### config.mk
export PLATFORM = asap7
export DESIGN_NAME = led_flasher
export DESIGN_NICKNAME = d
export VERILOG_FILES = /design/src/rtl/led_flasher_pkg.sv /design/src/rtl/led_flasher_ch.sv /design/src/rtl/led_tick_gen.sv /design/src/rtl/led_flasher.sv
export SDC_FILE = /design/constraint.sdc
export NUM_CORES = 1
export LEC_CHECK = 0
export BUFFER_PORTS_ARGS = -buffer_cell BUFx2_ASAP7_75t_R
export CAP_MARGIN = 40
export CORE_MARGIN = 1
export CORE_UTILIZATION = 58
export CORNER = TC
export CTS_BUF_LIST = BUFx4_ASAP7_75t_R BUFx8_ASAP7_75t_R BUFx16f_ASAP7_75t_R
export DETAILED_ROUTE_END_ITERATION = 6
export PLACE_DENSITY = 0.79
export SYNTH_ARGS = -nofsm -noshare
export SYNTH_HDL_FRONTEND = slang
export SYNTH_SLANG_ARGS = --single-unit
### constraint.sdc
# times in ps, capacitances in fF
create_clock -name clk -period 360 [get_ports clk]
set_input_delay 0 -clock clk [delete_from_list [all_inputs] [get_ports clk]]
set_output_delay 0 -clock clk [all_outputs]
set_load 5 [all_outputs]
### src/rtl/led_flasher_pkg.sv
// led_flasher_pkg: shared types and widths for the LED flasher.
//   state_t  - per-channel sequence state (IDLE, ON, OFF)
//   PHASE_W  - width of the per-channel phase tick counter
//   FLASH_W  - width of the per-channel flash counter
//   PWM_W    - width of the shared brightness PWM counter
package led_flasher_pkg;

    typedef enum logic [1:0] {
        IDLE = 2'd0,
        ON   = 2'd1,
        OFF  = 2'd2
    } state_t;

    localparam int PHASE_W = 8;
    localparam int FLASH_W = 4;
    localparam int PWM_W   = 4;

endpackage

### src/rtl/led_flasher_ch.sv
// led_flasher_ch: one LED channel sequencer.
//   clk, rst - clock and asynchronous active-high reset
//   tick     - shared prescaler tick
//   pwm_hi   - brightness gate applied to the lit state (constant 1 without PWM)
//   evt      - single-cycle trigger event
//   led      - registered LED drive
//   busy     - registered "sequence in progress" flag
// A sequence is FLASHES lit phases separated by dark phases, with no dark
// phase after the last flash. One extra trigger can be queued while busy.
module led_flasher_ch
    import led_flasher_pkg::*;
#(
    parameter int ON_TICKS  = 10,
    parameter int OFF_TICKS = 10,
    parameter int FLASHES   = 3
) (
    input  logic clk,
    input  logic rst,
    input  logic tick,
    input  logic pwm_hi,
    input  logic evt,
    output logic led,
    output logic busy
);

    localparam logic [PHASE_W-1:0] ON_L  = PHASE_W'(ON_TICKS);
    localparam logic [PHASE_W-1:0] OFF_L = PHASE_W'(OFF_TICKS);
    localparam logic [FLASH_W-1:0] FL_L  = FLASH_W'(FLASHES);
    localparam logic [PHASE_W-1:0] PH_ONE = PHASE_W'(1);
    localparam logic [FLASH_W-1:0] FL_ONE = FLASH_W'(1);

    state_t               state, state_nxt;
    logic [PHASE_W-1:0]   phase, phase_nxt;
    logic [FLASH_W-1:0]   flash, flash_nxt;
    logic                 pend,  pend_nxt;

    always_ff @(posedge clk or posedge rst) begin
        if (rst) begin
            state <= IDLE;
            phase <= '0;
            flash <= '0;
            pend  <= 1'b0;
            led   <= 1'b0;
            busy  <= 1'b0;
        end else begin
            state <= state_nxt;
            phase <= phase_nxt;
            flash <= flash_nxt;
            pend  <= pend_nxt;
            // Outputs decode the next state so they line up with 'state'.
            led   <= (state_nxt == ON) && pwm_hi;
            busy  <= (state_nxt != IDLE);
        end
    end

    always_comb begin
        state_nxt = state;
        phase_nxt = phase;
        flash_nxt = flash;
        pend_nxt  = pend;
        case (state)
            IDLE: begin
                if (evt) begin
                    state_nxt = ON;
                    phase_nxt = ON_L;
                    flash_nxt = FL_L;
                end
            end
            ON: begin
                if (evt) pend_nxt = 1'b1;
                if (tick) begin
                    phase_nxt = phase - 1'b1;
                    if (phase == PH_ONE) begin
                        flash_nxt = flash - 1'b1;
                        if (flash != FL_ONE) begin
                            state_nxt = OFF;
                            phase_nxt = OFF_L;
                        end else if (pend || evt) begin
                            // Queued (or coincident) trigger restarts straight into ON.
                            state_nxt = ON;
                            phase_nxt = ON_L;
                            flash_nxt = FL_L;
                            pend_nxt  = 1'b0;
                        end else begin
                            state_nxt = IDLE;
                            pend_nxt  = 1'b0;
                        end
                    end
                end
            end
            OFF: begin
                if (evt) pend_nxt = 1'b1;
                if (tick) begin
                    phase_nxt = phase - 1'b1;
                    if (phase == PH_ONE) begin
                        state_nxt = ON;
                        phase_nxt = ON_L;
                    end
                end
            end
            default: begin
                state_nxt = IDLE;
                pend_nxt  = 1'b0;
            end
        endcase
    end

endmodule

### src/rtl/led_tick_gen.sv
// led_tick_gen: free-running prescaler shared by all flasher channels.
//   clk  - clock, rising edge
//   rst  - asynchronous active-high reset (count returns to 0)
//   tick - one-cycle pulse while the count sits at TICK_DIV-1
module led_tick_gen #(
    parameter int TICK_DIV = 1000000
) (
    input  logic clk,
    input  logic rst,
    output logic tick
);

    localparam int CW = (TICK_DIV > 1) ? $clog2(TICK_DIV) : 1;
    localparam logic [CW-1:0] LAST = CW'(TICK_DIV - 1);

    logic [CW-1:0] cnt;

    assign tick = (cnt == LAST);

    always_ff @(posedge clk or posedge rst) begin
        if (rst)       cnt <= '0;
        else if (tick) cnt <= '0;
        else           cnt <= cnt + 1'b1;
    end

endmodule

### src/rtl/led_flasher.sv
// led_flasher: W independent LED flash sequencers sharing one prescaler.
//   clk     - clock, rising edge
//   rst     - asynchronous active-high reset
//   evt_in  - per-channel single-cycle trigger pulses
//   led_out - per-channel registered LED drive, active high
//   busy    - per-channel flag, high while a sequence runs
// Build option: define LEDFLASHER_PWM_EN to gate the lit state with a
// 4-bit free-running PWM counter (lit while counter < DUTY).
module led_flasher
    import led_flasher_pkg::*;
#(
    parameter int W         = 1,
    parameter int TICK_DIV  = 1000000,
    parameter int ON_TICKS  = 10,
    parameter int OFF_TICKS = 10,
    parameter int FLASHES   = 3,
    parameter int DUTY      = 8
) (
    input  logic         clk,
    input  logic         rst,
    input  logic [W-1:0] evt_in,
    output logic [W-1:0] led_out,
    output logic [W-1:0] busy
);

    if (ON_TICKS < 1 || ON_TICKS > 255)   begin : g_bad_on    $error("ON_TICKS out of range");  end
    if (OFF_TICKS < 1 || OFF_TICKS > 255) begin : g_bad_off   $error("OFF_TICKS out of range"); end
    if (FLASHES < 1 || FLASHES > 15)      begin : g_bad_fl    $error("FLASHES out of range");   end
    if (DUTY < 0 || DUTY > 16)            begin : g_bad_duty  $error("DUTY out of range");      end

    logic tick;
    logic pwm_hi;

    led_tick_gen #(.TICK_DIV(TICK_DIV)) u_tick (
        .clk  (clk),
        .rst  (rst),
        .tick (tick)
    );

`ifdef LEDFLASHER_PWM_EN
    localparam logic [PWM_W:0] DUTY_L = (PWM_W+1)'(DUTY);
    logic [PWM_W-1:0] pwm_cnt;

    always_ff @(posedge clk or posedge rst) begin
        if (rst) pwm_cnt <= '0;
        else     pwm_cnt <= pwm_cnt + 1'b1;
    end

    // Extra MSB lets DUTY=16 compare as "always lit".
    assign pwm_hi = ({1'b0, pwm_cnt} < DUTY_L);
`else
    assign pwm_hi = 1'b1;
`endif

    for (genvar i = 0; i < W; i++) begin : g_ch
        led_flasher_ch #(
            .ON_TICKS  (ON_TICKS),
            .OFF_TICKS (OFF_TICKS),
            .FLASHES   (FLASHES)
        ) u_ch (
            .clk    (clk),
            .rst    (rst),
            .tick   (tick),
            .pwm_hi (pwm_hi),
            .evt    (evt_in[i]),
            .led    (led_out[i]),
            .busy   (busy[i])
        );
    end

endmodule

### asap7_excerpts/config.mk
# From asap7/config.mk (excerpt)
# The design's config.mk overrides what is set with ?=.
export DONT_USE_CELLS          = *x1p*_ASAP7* *xp*_ASAP7*
export DONT_USE_CELLS          += SDF* ICG*
export PLACE_DENSITY ?= 0.60
export MIN_ROUTING_LAYER       ?= M2
export MIN_CLK_ROUTING_LAYER   ?= M4
export MAX_ROUTING_LAYER       ?= M7
### asap7_excerpts/tech.lef
# From asap7/lef/asap7_tech_1x_201209.lef (excerpt)
LAYER M2
  TYPE ROUTING ;
  DIRECTION HORIZONTAL ;
  WIDTH 0.018 ;
  PITCH 0.045 0.036 ;
END M2
LAYER M3
  TYPE ROUTING ;
  DIRECTION VERTICAL ;
  PITCH 0.036 ;
  WIDTH 0.018 ;
END M3
LAYER M4
  TYPE ROUTING ;
  DIRECTION HORIZONTAL ;
  PITCH 0.048 ;
  WIDTH 0.024 ;
END M4
LAYER M5
  TYPE ROUTING ;
  DIRECTION VERTICAL ;
  PITCH 0.048 ;
  WIDTH 0.024 ;
END M5
LAYER M6
  TYPE ROUTING ;
  DIRECTION HORIZONTAL ;
  PITCH 0.064 ;
  WIDTH 0.032 ;
END M6
LAYER M7
  TYPE ROUTING ;
  DIRECTION VERTICAL ;
  PITCH 0.064 ;
  WIDTH 0.032 ;
  TYPE ROUTING ;
  DIRECTION VERTICAL ;
END M7
# From asap7/lef/asap7sc7p5t_28_R_1x_220121a.lef (excerpt)
SITE asap7sc7p5t
  CLASS CORE ;
  SIZE 0.054 BY 0.270 ;
END asap7sc7p5t
### asap7_excerpts/setRC.tcl
# From asap7/setRC.tcl (excerpt)
# Resistance in kohm and capacitance in fF, per um of wire. Final timing uses extracted values instead.
set_layer_rc -layer M2 -resistance 4.62311E-02 -capacitance 1.84542E-01
set_layer_rc -layer M3 -resistance 3.63251E-02 -capacitance 1.53955E-01
set_layer_rc -layer M4 -resistance 2.03083E-02 -capacitance 1.89434E-01
set_layer_rc -layer M5 -resistance 1.93005E-02 -capacitance 1.71593E-01
set_layer_rc -layer M6 -resistance 1.18619E-02 -capacitance 1.76146E-01
set_layer_rc -layer M7 -resistance 1.25311E-02 -capacitance 1.47030E-01
set_wire_rc -signal -resistance 3.23151E-02 -capacitance 1.73323E-01
set_wire_rc -clock -resistance 5.13971E-02 -capacitance 1.44549E-01
### asap7_excerpts/cells.lib
/* Parts of the Liberty data used for synthesis and timing (excerpt, values as in the source). It
   holds, for a selection of cell families, the type with the most total area after synthesis of run
   1. Some cells of the worst setup path after layout of run 1 are included. Some of that path's
   arcs have their delay table, with only the index points near the path's slews and loads. Where
   several tables fit an arc's edges, the slowest sets its delay; tables that set no delay on this
   path are left out. The other tables are samples, cut to their first index points. All files have
   the units and conditions of the first. Everything else is left out. */
/* asap7/lib/NLDM/asap7sc7p5t_AO_RVT_TT_nldm_211120.lib.gz */
library (asap7sc7p5t_AO_RVT_TT_nldm_211120) {
  delay_model : table_lookup;
  capacitive_load_unit (1,ff);
  leakage_power_unit : "1pW";
  time_unit : "1ps";
  voltage_unit : "1V";
  nom_temperature : 25;
  nom_voltage : 0.7;
  operating_conditions (PVT_0P7V_25C) {
    process : 1;
    temperature : 25;
    voltage : 0.7;
  }
  cell (AO21x1_ASAP7_75t_R) {
    area : 0.08748;
    leakage_power () {
      value : 121.333;
    }
    pin (Y) {
      direction : output;
      function : "(A1 * A2) + (B)";
    }
    pin (A1) {
      direction : input;
      capacitance : 0.556025;
    }
    pin (A2) {
      direction : input;
      capacitance : 0.57002;
    }
    pin (B) {
      direction : input;
      capacitance : 0.570737;
    }
  }
}
/* asap7/lib/NLDM/asap7sc7p5t_INVBUF_RVT_TT_nldm_220122.lib.gz */
library (asap7sc7p5t_INVBUF_RVT_TT_nldm_211120) {
  cell (INVx1_ASAP7_75t_R) {
    area : 0.04374;
    leakage_power () {
      value : 51.1588;
    }
    pin (Y) {
      direction : output;
      function : "!A";
    }
    pin (A) {
      direction : input;
      capacitance : 0.619928;
    }
  }
}
/* asap7/lib/NLDM/asap7sc7p5t_SEQ_RVT_TT_nldm_220123.lib */
library (asap7sc7p5t_SEQ_RVT_TT_nldm_220123) {
  lu_table_template (delay_template_7x7) {
    variable_1 : input_net_transition;
    variable_2 : total_output_net_capacitance;
  }
  power_lut_template (passive_power_template_7x1) {
    variable_1 : input_transition_time;
  }
  cell (DFFASRHQNx1_ASAP7_75t_R) {
    area : 0.37908;
    leakage_power () {
      value : 288.555;
    }
    pin (QN) {
      direction : output;
      function : "IQN";
      timing () {
        related_pin : "CLK";
        timing_sense : non_unate;
        timing_type : rising_edge;
        cell_fall (delay_template_7x7) {
          index_1 ("20, 40");
          index_2 ("2.88, 5.76, 11.52");
          values ( \
            "72.3062, 85.7377, 107.359", \
            "77.9739, 91.4094, 113.046" \
          );
        }
      }
    }
    pin (CLK) {
      direction : input;
      capacitance : 0.462899;
      internal_power () {
        when : "(!D * !RESETN * !SETN * !QN)";
        rise_power (passive_power_template_7x1) {
          index_1 ("5, 10, 20");
          values ( \
            "0.267014, 0.264108, 0.259228" \
          );
        }
      }
    }
    pin (D) {
      direction : input;
      capacitance : 0.561679;
    }
    pin (RESETN) {
      direction : input;
      capacitance : 0.73979;
    }
    pin (SETN) {
      direction : input;
      capacitance : 1.07945;
    }
    ff (IQN,IQNN) {
      clear : "!SETN";
      clocked_on : "CLK";
      next_state : "!D";
      preset : "!RESETN";
    }
  }
}
/* asap7/lib/NLDM/asap7sc7p5t_SIMPLE_RVT_TT_nldm_211120.lib.gz */
library (asap7sc7p5t_SIMPLE_RVT_TT_nldm_211120) {
  lu_table_template (delay_template_7x7_x1) {
    variable_1 : input_net_transition;
    variable_2 : total_output_net_capacitance;
  }
  cell (AND4x1_ASAP7_75t_R) {
    area : 0.10206;
    leakage_power () {
      value : 92.1278;
    }
    pin (Y) {
      direction : output;
      function : "(A * B * C * D)";
    }
    pin (A) {
      direction : input;
      capacitance : 0.59462;
    }
    pin (B) {
      direction : input;
      capacitance : 0.552521;
    }
    pin (C) {
      direction : input;
      capacitance : 0.549304;
    }
    pin (D) {
      direction : input;
      capacitance : 0.567779;
    }
  }
  cell (OR2x2_ASAP7_75t_R) {
    area : 0.08748;
    pin (Y) {
      direction : output;
      function : "(A) + (B)";
      timing () {
        related_pin : "B";
        timing_sense : positive_unate;
        timing_type : combinational;
        cell_fall (delay_template_7x7_x1) {
          index_1 ("20, 40");
          index_2 ("1.44, 2.88");
          values ( \
            "27.3217, 30.7461", \
            "33.2661, 36.7419" \
          );
        }
      }
    }
    pin (A) {
      direction : input;
      capacitance : 0.506717;
    }
    pin (B) {
      direction : input;
      capacitance : 0.520764;
    }
  }
  cell (OR3x1_ASAP7_75t_R) {
    area : 0.08748;
    pin (Y) {
      direction : output;
      function : "(A) + (B) + (C)";
      timing () {
        related_pin : "C";
        timing_sense : positive_unate;
        timing_type : combinational;
        cell_fall (delay_template_7x7_x1) {
          index_1 ("40, 80, 160");
          index_2 ("0.72, 1.44, 2.88");
          values ( \
            "34.8504, 38.4776, 44.4442", \
            "40.131, 43.9123, 50.0861", \
            "47.9471, 51.9898, 58.5046" \
          );
        }
      }
    }
    pin (A) {
      direction : input;
      capacitance : 0.591509;
    }
    pin (B) {
      direction : input;
      capacitance : 0.553062;
    }
    pin (C) {
      direction : input;
      capacitance : 0.553348;
    }
  }
  cell (OR5x1_ASAP7_75t_R) {
    area : 0.11664;
    pin (Y) {
      direction : output;
      function : "(A) + (B) + (C) + (D) + (E)";
      timing () {
        related_pin : "A";
        timing_sense : positive_unate;
        timing_type : combinational;
        cell_fall (delay_template_7x7_x1) {
          index_1 ("40, 80, 160");
          index_2 ("1.44, 2.88, 5.76");
          values ( \
            "49.4377, 56.6735, 68.7139", \
            "58.7202, 66.1094, 78.1715", \
            "72.0429, 79.4528, 91.5553" \
          );
        }
      }
      timing () {
        related_pin : "E";
        timing_sense : positive_unate;
        timing_type : combinational;
        cell_fall (delay_template_7x7_x1) {
          index_1 ("20, 40, 80");
          index_2 ("5.76, 11.52");
          values ( \
            "72.0801, 92.6114", \
            "75.3126, 95.836", \
            "80.4544, 101.062" \
          );
        }
      }
    }
    pin (A) {
      direction : input;
      capacitance : 0.516661;
    }
    pin (B) {
      direction : input;
      capacitance : 0.469667;
    }
    pin (C) {
      direction : input;
      capacitance : 0.468006;
    }
    pin (D) {
      direction : input;
      capacitance : 0.468636;
    }
    pin (E) {
      direction : input;
      capacitance : 0.505944;
    }
  }
  cell (XOR2x2_ASAP7_75t_R) {
    area : 0.16038;
    pin (Y) {
      direction : output;
      function : "(A * !B) + (!A * B)";
      timing () {
        related_pin : "B";
        timing_sense : negative_unate;
        timing_type : combinational;
        when : "A";
        cell_rise (delay_template_7x7_x1) {
          index_1 ("10, 20");
          index_2 ("1.44, 2.88");
          values ( \
            "34.2749, 38.0655", \
            "37.7394, 41.5295" \
          );
        }
      }
    }
    pin (A) {
      direction : input;
      capacitance : 0.920837;
    }
    pin (B) {
      direction : input;
      capacitance : 0.972031;
    }
  }
}
# The excerpt's cells in the synthesized netlist of run 1
# synth_cell_usage
lib_cell	n	area_um2
DFFASRHQNx1	36	13.647
AND4x1	13	1.327
AO21x1	15	1.312
INVx1	26	1.137
XOR2x2	7	1.123
OR3x1	11	0.962
OR5x1	5	0.583
OR2x2	5	0.437
types not in the excerpt (22)	88	9.492
total	206	30.020

# Worst setup path after layout of run 1, arc by arc
# Extracted parasitics: loads include the wires, and delays are computed at the effective capacitance, not at the whole load.
# layout_path_start
kind	register to register
launch_clk_at_ps	55.1
# layout_arcs
lib_cell	arc	edges	input_wire_delay_ps	input_transition_ps	load_fF	arc_delay_ps
DFFASRHQNx1	CLK->QN	rise->fall	0.0	21.7	3.43	75.3
OR5x1	A->Y	fall->fall	0.2	42.5	1.91	52.3
OR5x1	E->Y	fall->fall	0.1	25.5	6.55	75.1
OR3x1	C->Y	fall->fall	0.8	58.6	2.08	43.6
OR2x2	B->Y	fall->fall	0.0	22.5	1.00	27.0
XOR2x2	B->Y	fall->rise	0.1	10.5	0.62	32.3
# layout_capture
t_arrival_ps	362.0
required_ps	400.6
slack_ps	38.6

==> flow_summary.ini, run 1 <==
[run_status]
status = complete, no violations

[clock_network]
ctsResizeCount = 0
cts_hold_buf = 3
clk_latency_ps = 55
cts_htree_levels = 2
cts_setup_buffers = 0
root_buffer = BUFx4
cts_tree = built
clkSinkCount = 36
clockBufferDepth = 2
clk_pin_slew_ps = 22
cts_buffers = 5

[placement]
routabilityCongestion = 0.546
place_area_um2 = 33.4
portBuffers = 4
dp_hpwl_um = 336
dp_slack_ps = 41.3

[logic_synthesis]
synth_area_leaders = DFFASRHQNx1 45%, AND4x1 4.4%, AO21x1 4.4%
ys_ff_latch = 36
yosys_warnings = 1
synth_cell_types = 30
yosysTopAreaCell = DFFASRHQNx1
syn_area_um2 = 30.0
synth.avg_cell_area_um2 = 0.146
syn-instance-count = 206
ys_seq_area_share_pct = 45.5
synth.top_cell.area_share_pct = 45.5

[power_and_ir_drop]
power.total_mw = 0.197
intPower_mw = 0.139
power.share.sequential_pct = 47.3
power_frac_comb_pct = 12.4
clockPowerShare_pct = 40.3
p_leak_nw = 26.3
switching_share_pct = 29.4
power_density_nw_per_um2 = 5720
irDropWorstVdd_v = 0.00146
p_sw_mw = 0.0580

[cells_and_area]
final_core_util_pct = 68.9
area_growth_pct = 14.8
n_antenna_cell = 0
nets = 258
drive_above_1_share_pct = 23.4
mostFrequentLayoutCells = 36 x DFFASRHQNx1, 36 x TIEHIx1, 26 x INVx1
final_area_um2 = 34.5

[drt]
vias = 2014
ant_nets = 0
drc_errors = 0
wl_m3_um = 246
m2Wirelength_um = 178
wl_per_cell_um = 1.51
m4_length_um = 34
drt_wl_total_um = 465
firstDrtPassIters = 5
drt_iter0_drc = 34
via_per_inst = 6.54

[sta]
max-slew-margin-rel_pct = 38.3
min_period_over_period_pct = 89.3
fmaxAchievable_ghz = 3.11
setup_ws_ps = 38.6
worst_slew_pin_slew_ps = 197
setup_tns_ps = 0
rsz0062_at_grt = no
setup_violations = 0
fin_worst_skew_ps = 3.38
fin_crit_ps = 321
hold_viol_final = 0
slew_violations = 0

[global_routing]
grt.overflow.total = 0
grtUsageTotal_pct = 7.05
grt_max_degree = 25
grt.busiest_layer = M2
grt_pass1_wl_um = 783
m4_usage_pct = 2.04
m2_usage_pct = 15.8
m3_usage_pct = 14.7
grt_pass1_vias = 1815

[worst_setup_path]
critPathMaxFanout = 8
timing.rr.start = u_tick.cnt[1]
cp_top_family = simple AND/OR/NAND/NOR gates
crit_start = u_tick.cnt[1]
crit_chain = OR5x1 -> OR5x1 -> OR3x1 -> OR2x2 -> XOR2x2
path_class = flip-flop to flip-flop
path_common_cell = OR5x1
critPathMaxStageDelay_ps = 75
path_buf_inv = 0
arrival_ps = 362
crit_required_ps = 401
startpoint_type = flip-flop
cpMaxStageDelayCell = DFFASRHQNx1
end_kind = flip-flop

[floorplanning]
rows = 26
die_w_um = 9.19
die_h_um = 9.19
coreArea_um2 = 50.0
start_util_pct = 60.0
dieArea_um2 = 84.5
ios = 5

[flow_run]
maxCapViolCount = 0

[min_path]
hold_path_class = primary input to async pin
-- power by group through the flow --
stage	clock, mW	combinational [mW]	sequential [mW]
global placement	0	0.0234	0.0957
global route	0.0839	0.0256	0.0935
floorplan	0	0.0215	0.0949
detailed placement	0	0.0236	0.0957
CTS	0.0810	0.0242	0.0931
finish	0.0795	0.0244	0.0933
-- Yosys cell counts (all sizes together) --
| library cell | count |
|---|---|
| DFFASRHQN | 36 |
| INV | 26 |
| AO21 | 15 |
| AND2 | 13 |
| AND4 | 13 |
| OR3 | 11 |
| AND3 | 10 |
| NAND2 | 9 |
| OR4 | 9 |
| OA21 | 8 |
| XNOR2 | 7 |
| XOR2 | 7 |
| NOR2 | 6 |
| AO32 | 5 |
| OR2 | 5 |
| OR5 | 5 |
| BUF | 4 |
| AND5 | 3 |
| AOI22 | 3 |
| AO22 | 2 |
| NOR3 | 2 |
| OAI21 | 2 |
| AO31 | 1 |
| NAND3 | 1 |
| OA211 | 1 |
| OAI22 | 1 |
| TIEHI | 1 |
-- worst register-to-register path, delay by kind of cell (launching register included) --
kind,cells,stage delay [ps]
xor+xnor,1,32
flops,1,75
simple gates,4,199
-- cells by family after synthesis --
kind of cell / synth area share [%]
AND/OR/NAND/NOR: 28.1
AO/OA/AOI/OAI: 13.8
other: 0.146
flip-flops: 45.5
buffers and inverters: 4.91
XOR/XNOR: 7.58
-- through the flow --
| stage | std cells | hold slack, ps |
|---|---|---|
| after floorplan | 241 | 23.4 |
| after global placement | 297 | 44.6 |
| after detailed placement | 297 | 44.8 |
| after CTS | 308 | 8.73 |
| after global routing | 308 | 12.6 |
| final | 308 | 7.48 |
-- final timing paths --
check,endpoint,slack (ps),depth (start not counted)
min,g_ch[0].u_ch.phase[4],7,3
min in group clk,g_ch[0].u_ch.pend,17,6
max,u_tick.cnt[12],39,5
max in group asynchronous,u_tick.cnt[17],253,4
min reg2reg,g_ch[0].u_ch.pend,58,1
max reg2reg,u_tick.cnt[12],39,5
-- area by class of cell --
class | count | area (um^2)
Clock buffer | 7 | 0.787
Clock inverter | 1 | 0.0875
Fill cell | 257 | 15.6
Inverter | 26 | 1.14
Multi-Input combinational cell | 139 | 14.9
Sequential cell | 36 | 13.6
Tap cell | 52 | 1.52
Tie cell | 36 | 1.57
Timing Repair Buffer | 11 | 0.860
-- per-layer routing --
metal | up-vias | part of all wire [%]
M5 | 0 | 1.1
M7 | - | 0
M2 | 1110 | 38
M3 | 105 | 53
M4 | 6 | 7.3
M6 | 0 | 0
M1 | 793 | -
-- flip-flops by register name, indices dropped and copies added (netlist names) --
| register | cells |
|---|---|
| g_ch.u_ch.flash | 4 |
| g_ch.u_ch.state | 1 |
| g_ch.u_ch.led | 1 |
| g_ch.u_ch.busy | 1 |
| g_ch.u_ch.phase | 8 |
| g_ch.u_ch.pend | 1 |
| u_tick.cnt | 20 |
(Power assumes the default switching activity.)
==> inputs of run 2 (changes only) <==
--- a/config.mk
+++ b/config.mk
@@ -12,7 +12,7 @@
 export CORNER = TC
 export CTS_BUF_LIST = BUFx4_ASAP7_75t_R BUFx8_ASAP7_75t_R BUFx16f_ASAP7_75t_R
 export DETAILED_ROUTE_END_ITERATION = 6
-export PLACE_DENSITY = 0.79
+export PLACE_DENSITY_LB_ADDON = 0.08
 export SYNTH_ARGS = -nofsm -noshare
 export SYNTH_HDL_FRONTEND = slang
 export SYNTH_SLANG_ARGS = --single-unit
==> run 2 against run 1 <==
  * Clock-buffer cell count unchanged
  * Power up 0.43%
  * Maximum frequency shrank 4.1%
  * Setup slack lost 14 ps
  * Largest power group unchanged
  * Non-clock buffer count rose by 1
  * Global-route usage grew 0.058 points
  * Combinational power about the same
  * Critical path depth did not move
==> flow_summary.ini, run 2 (synthesis results as in run 1) <==
[clock_network]
cts_tree = built
clk_pin_slew_ps = 23
cts_setup_buffers = 0
cts_buffers = 5
clkSinkCount = 36
clk_latency_ps = 56
clockBufferDepth = 2
cts_htree_levels = 2
root_buffer = BUFx4

[drt]
drc_errors = 0
drt_wl_total_um = 472
firstDrtPassIters = 3
via_per_inst = 6.62
vias = 2045
drt_iter0_drc = 13
wl_per_cell_um = 1.53
ant_nets = 0

[sta]
fin_crit_ps = 335
setup_violations = 0
min_period_over_period_pct = 93.1
hold_viol_final = 0
worst_slew_pin_slew_ps = 103
rsz0062_at_grt = no
fin_worst_skew_ps = 3.71
slew_violations = 0
fmaxAchievable_ghz = 2.98
setup_tns_ps = 0
max-slew-margin-rel_pct = 67.7
worst_hold_slack_ps = 11.1

[min_path]
hold_path_class = primary input to async pin

[worst_setup_path]
arrival_ps = 376
end_kind = flip-flop
path_class = flip-flop to flip-flop
critPathMaxFanout = 8
path_buf_inv = 0
cp_top_family = simple AND/OR/NAND/NOR gates
crit_chain = OR5x1 -> OR5x1 -> OR3x1 -> OR2x2 -> XOR2x2
critPathMaxStageDelay_ps = 78
path_common_cell = OR5x1
cpMaxStageDelayCell = OR5x1
crit_required_ps = 401
startpoint_type = flip-flop

[cells_and_area]
max_flop_register = u_tick.cnt
nets = 259
n_antenna_cell = 0
area_growth_pct = 15.1
mostFrequentLayoutCells = 36 x DFFASRHQNx1, 36 x TIEHIx1, 26 x INVx1
drive_above_1_share_pct = 23.7
top_regs = u_tick.cnt: 20 flops, g_ch.u_ch.phase: 8 flops, g_ch.u_ch.flash: 4 flops
final_core_util_pct = 69.0
n_fill_cell = 266
largest_reg_flops = 20

[global_routing]
grt_pass1_vias = 1782
grt.busiest_layer = M2
m4_usage_pct = 2.00
m3_usage_pct = 14.1
grt.overflow.total = 0
grt_max_degree = 37
grtUsageTotal_pct = 7.11
m2_usage_pct = 16.5
grt_pass1_wl_um = 787

[floorplanning]
rows = 26
ios = 5
die_h_um = 9.19
dieArea_um2 = 84.5
coreArea_um2 = 50.0
start_util_pct = 60.0
die_w_um = 9.19

[power_and_ir_drop]
power_density_nw_per_um2 = 5730
irDropWorstVdd_v = 0.00165
p_leak_nw = 26.4

[run_status]
status = complete, no violations

[placement]
routabilityCongestion = 0.530
portBuffers = 4
dp_hpwl_um = 339

[flow_run]
maxCapViolCount = 0
run 2: cell count changes in the layout (fill, tap and decap cells not counted), sizes merged:
cell / before / now
BUF: 18 / 19
run 2: what timing repair did:
| action | 4_1_cts | 5_1_grt |
|---|---|---|
| hold buffers | 4 | 0 |
| resized for setup | 0 | 0 |
| endpoints found under the hold margin | 37 | 0 |
run 2: worst reg2reg max path: cells and delay by family, from the launching register on:
family | cells | stage delay, ps
xor+xnor | 1 | 32
flops | 1 | 71
simple gates | 4 | 218
run 2: worst paths after layout:
| check | start | to | slack, ps | cells after the start |
|---|---|---|---|---|
| setup / recovery | u_tick.cnt[2] | u_tick.cnt[12] | 25 | 5 |
| hold / removal | rst | g_ch[0].u_ch.phase[4] | 11 | 5 |
| setup reg to reg | u_tick.cnt[2] | u_tick.cnt[12] | 25 | 5 |
| hold reg to reg | g_ch[0].u_ch.pend | g_ch[0].u_ch.pend | 61 | 1 |
| max in group asynchronous | rst | u_tick.cnt[0] | 319 | 5 |
| min in group clk | evt_in | g_ch[0].u_ch.pend | 18 | 6 |
run 2: where the power goes:
group	switching (mW)	total, mW	internal [mW]
sequential	0.00616	0.0932	0.0870
combinational	0.0126	0.0243	0.0117
clock	0.0399	0.0805	0.0405
total	0.0587	0.198	0.139
run 2: final cells by class:
cell class | count | area [um^2] | area share [%]
clock buffers | 7 | 0.787 | 2.28
clock inverters | 1 | 0.0875 | 0.253
inverters | 26 | 1.14 | 3.29
multi-input cells | 139 | 14.9 | 43.0
flip-flops and latches | 36 | 13.6 | 39.5
well taps | 52 | 1.52 | 4.39
tie cells | 36 | 1.57 | 4.56
repair buffers | 12 | 0.933 | 2.70
run 2: metal layers:
layer	up-vias	routed length (um)	part of all wire, %
M7	-	0	0
M6	0	0	0
M5	0	11	2.3
M4	10	38	8.1
M3	96	244	52
M2	1143	176	37
M1	796	-	-
run 2: stage by stage:
stage	std cells	power, mW	setup WS (ps)	cell area, um^2
2_1_floorplan	241	0.116	28.8	31.6
3_3_place_gp	297	0.119	31.9	33.4
3_5_place_dp	297	0.119	27.9	33.4
4_1_cts	309	0.199	25.4	34.5
5_1_grt	309	0.204	17.8	34.5
6_report	309	0.198	24.9	34.5
==> inputs of run 3 (changes only) <==
--- a/config.mk
+++ b/config.mk
@@ -7,8 +7,8 @@
 export LEC_CHECK = 0
 export BUFFER_PORTS_ARGS = -buffer_cell BUFx2_ASAP7_75t_R
 export CAP_MARGIN = 40
-export CORE_MARGIN = 1
-export CORE_UTILIZATION = 58
+export CORE_MARGIN = 2.5
+export CORE_UTILIZATION = 37
 export CORNER = TC
 export CTS_BUF_LIST = BUFx4_ASAP7_75t_R BUFx8_ASAP7_75t_R BUFx16f_ASAP7_75t_R
 export DETAILED_ROUTE_END_ITERATION = 6
==> run 3 against run 2 <==
  * Via count shrank 0.68%
  * Register-to-register slack better by 12 ps
  * Critical endpoint is now g_ch[0].u_ch.led
  * Hold slack lost 11 ps
==> flow_summary.ini, run 3 (synthesis results as in run 1) <==
[drt]
m2Wirelength_um = 229
firstDrtPassIters = 2
wl_m3_um = 259
drc_errors = 0
m4_length_um = 27
drt_iter0_drc = 53
drt_wl_total_um = 528
ant_nets = 0
wl_per_cell_um = 1.66
via_per_inst = 6.37
vias = 2031

[placement]
dp_slack_ps = 38.3
dp_hpwl_um = 390
portBuffers = 4
routabilityCongestion = 0.558

[worst_setup_path]
startpoint_type = flip-flop
crit_required_ps = 411
rr_endpoint = g_ch[0].u_ch.led
path_buf_inv = 1
end_kind = flip-flop
timing.rr.start = u_tick.cnt[1]
path_common_cell = OR4x1
r2r_slack_ps = 37
crit_chain = OR5x1 -> BUFx3 -> OR3x1 -> OR4x1 -> OA21x2 -> OR4x1
path_class = flip-flop to flip-flop
critPathMaxStageDelay_ps = 75
critPathMaxFanout = 11
arrival_ps = 374
cp_top_family = simple AND/OR/NAND/NOR gates
r2r_cells = 6
cpMaxStageDelayCell = DFFASRHQNx1

[floorplanning]
start_util_pct = 38.8
rows = 32
ios = 5
dieArea_um2 = 196
die_w_um = 14.0
coreArea_um2 = 77.4
die_h_um = 14.0

[clock_network]
cts_buffers = 5
cts_setup_buffers = 0
root_buffer = BUFx4
cts_htree_levels = 2
clk_pin_slew_ps = 24
clkSinkCount = 36
clockBufferDepth = 2
cts_tree = built
clk_latency_ps = 56

[sta]
fin_crit_ps = 323
max-slew-margin-rel_pct = 44.7
slew_violations = 0
fmaxAchievable_ghz = 3.09
setup_violations = 0
setup_ws_ps = 36.6
worst_hold_slack_ps = 0.0398
rsz0062_at_grt = no
hold_viol_final = 0
setup_tns_ps = 0
min_period_over_period_pct = 89.8
worst_slew_pin_slew_ps = 177
fin_worst_skew_ps = 4.71

[global_routing]
grt_pass1_wl_um = 871
grt_pass1_vias = 1853
grt_max_degree = 22
grtUsageTotal_pct = 3.34
grt.overflow.total = 0

[cells_and_area]
area_growth_pct = 15.8
n_antenna_cell = 0
mostFrequentLayoutCells = 36 x DFFASRHQNx1, 36 x TIEHIx1, 26 x INVx1
top_regs = u_tick.cnt: 20 flops, g_ch.u_ch.phase: 8 flops, g_ch.u_ch.flash: 4 flops
largest_reg_flops = 20
drive_above_1_share_pct = 23.1
final_core_util_pct = 44.9
nets = 257
max_flop_register = u_tick.cnt

[run_status]
status = complete, no violations

[power_and_ir_drop]
p_leak_nw = 26.3
power_density_nw_per_um2 = 5750
irDropWorstVdd_v = 0.00156

[flow_run]
maxCapViolCount = 0

[min_path]
hold_path_class = primary input to async pin
[run 3: layer usage]
layer	track usage, %	part of all wire (%)	up-vias
M1	-	-	790
M2	7.41	43	1173
M3	6.49	49	56
M4	1.27	5.1	12
M5	1.09	2.3	0
M6	0	0	0
M7	0	0	-
[run 3: tightest hold or removal path, cell delays in order]
cell and delay, ps:
BUFx2 15, BUFx2 17, INVx1 69
[run 3: worst max-delay path by stage]
stage                   from                to  slack [ps]  depth (start not counted)
2_1_floorplan  u_tick.cnt[0]    u_tick.cnt[12]          29                          7
6_report       u_tick.cnt[1]  g_ch[0].u_ch.led          37                          6
3_3_place_gp   u_tick.cnt[1]  g_ch[0].u_ch.led          43                          6
3_5_place_dp   u_tick.cnt[1]  g_ch[0].u_ch.led          38                          6
4_1_cts        u_tick.cnt[1]  g_ch[0].u_ch.led          35                          6
5_1_grt        u_tick.cnt[1]  g_ch[0].u_ch.led          25                          6
[run 3: per-stage QoR]
stage	total power, mW	area, um^2	std cells
after global routing	0.208	34.8	319
after detailed placement	0.120	33.7	309
after floorplan	0.116	31.6	241
final	0.200	34.8	319
after global placement	0.119	33.7	309
after CTS	0.202	34.8	319
[run 3: layout make-up]
cell class                      count  area, um^2
Clock buffer                        8       0.889
Fill cell                         416        42.7
Inverter                           26        1.14
Multi-Input combinational cell    139        14.9
Sequential cell                    36        13.6
Tap cell                           64        1.87
Tie cell                           36        1.57
Timing Repair Buffer               10       0.787
[run 3: where the power goes]
| group | switching, mW | internal [mW] | total (mW) |
|---|---|---|---|
| Clock | 0.0384 | 0.0441 | 0.0825 |
| Combinational | 0.0128 | 0.0114 | 0.0242 |
| Sequential | 0.00627 | 0.0870 | 0.0933 |
[run 3: what timing repair did]
item | in CTS | in global routing
endpoints found under the hold margin | 21 | 0
gates resized for setup | 0 | 0
setup endpoints to repair | 0 | 0
hold buffers | 2 | 0
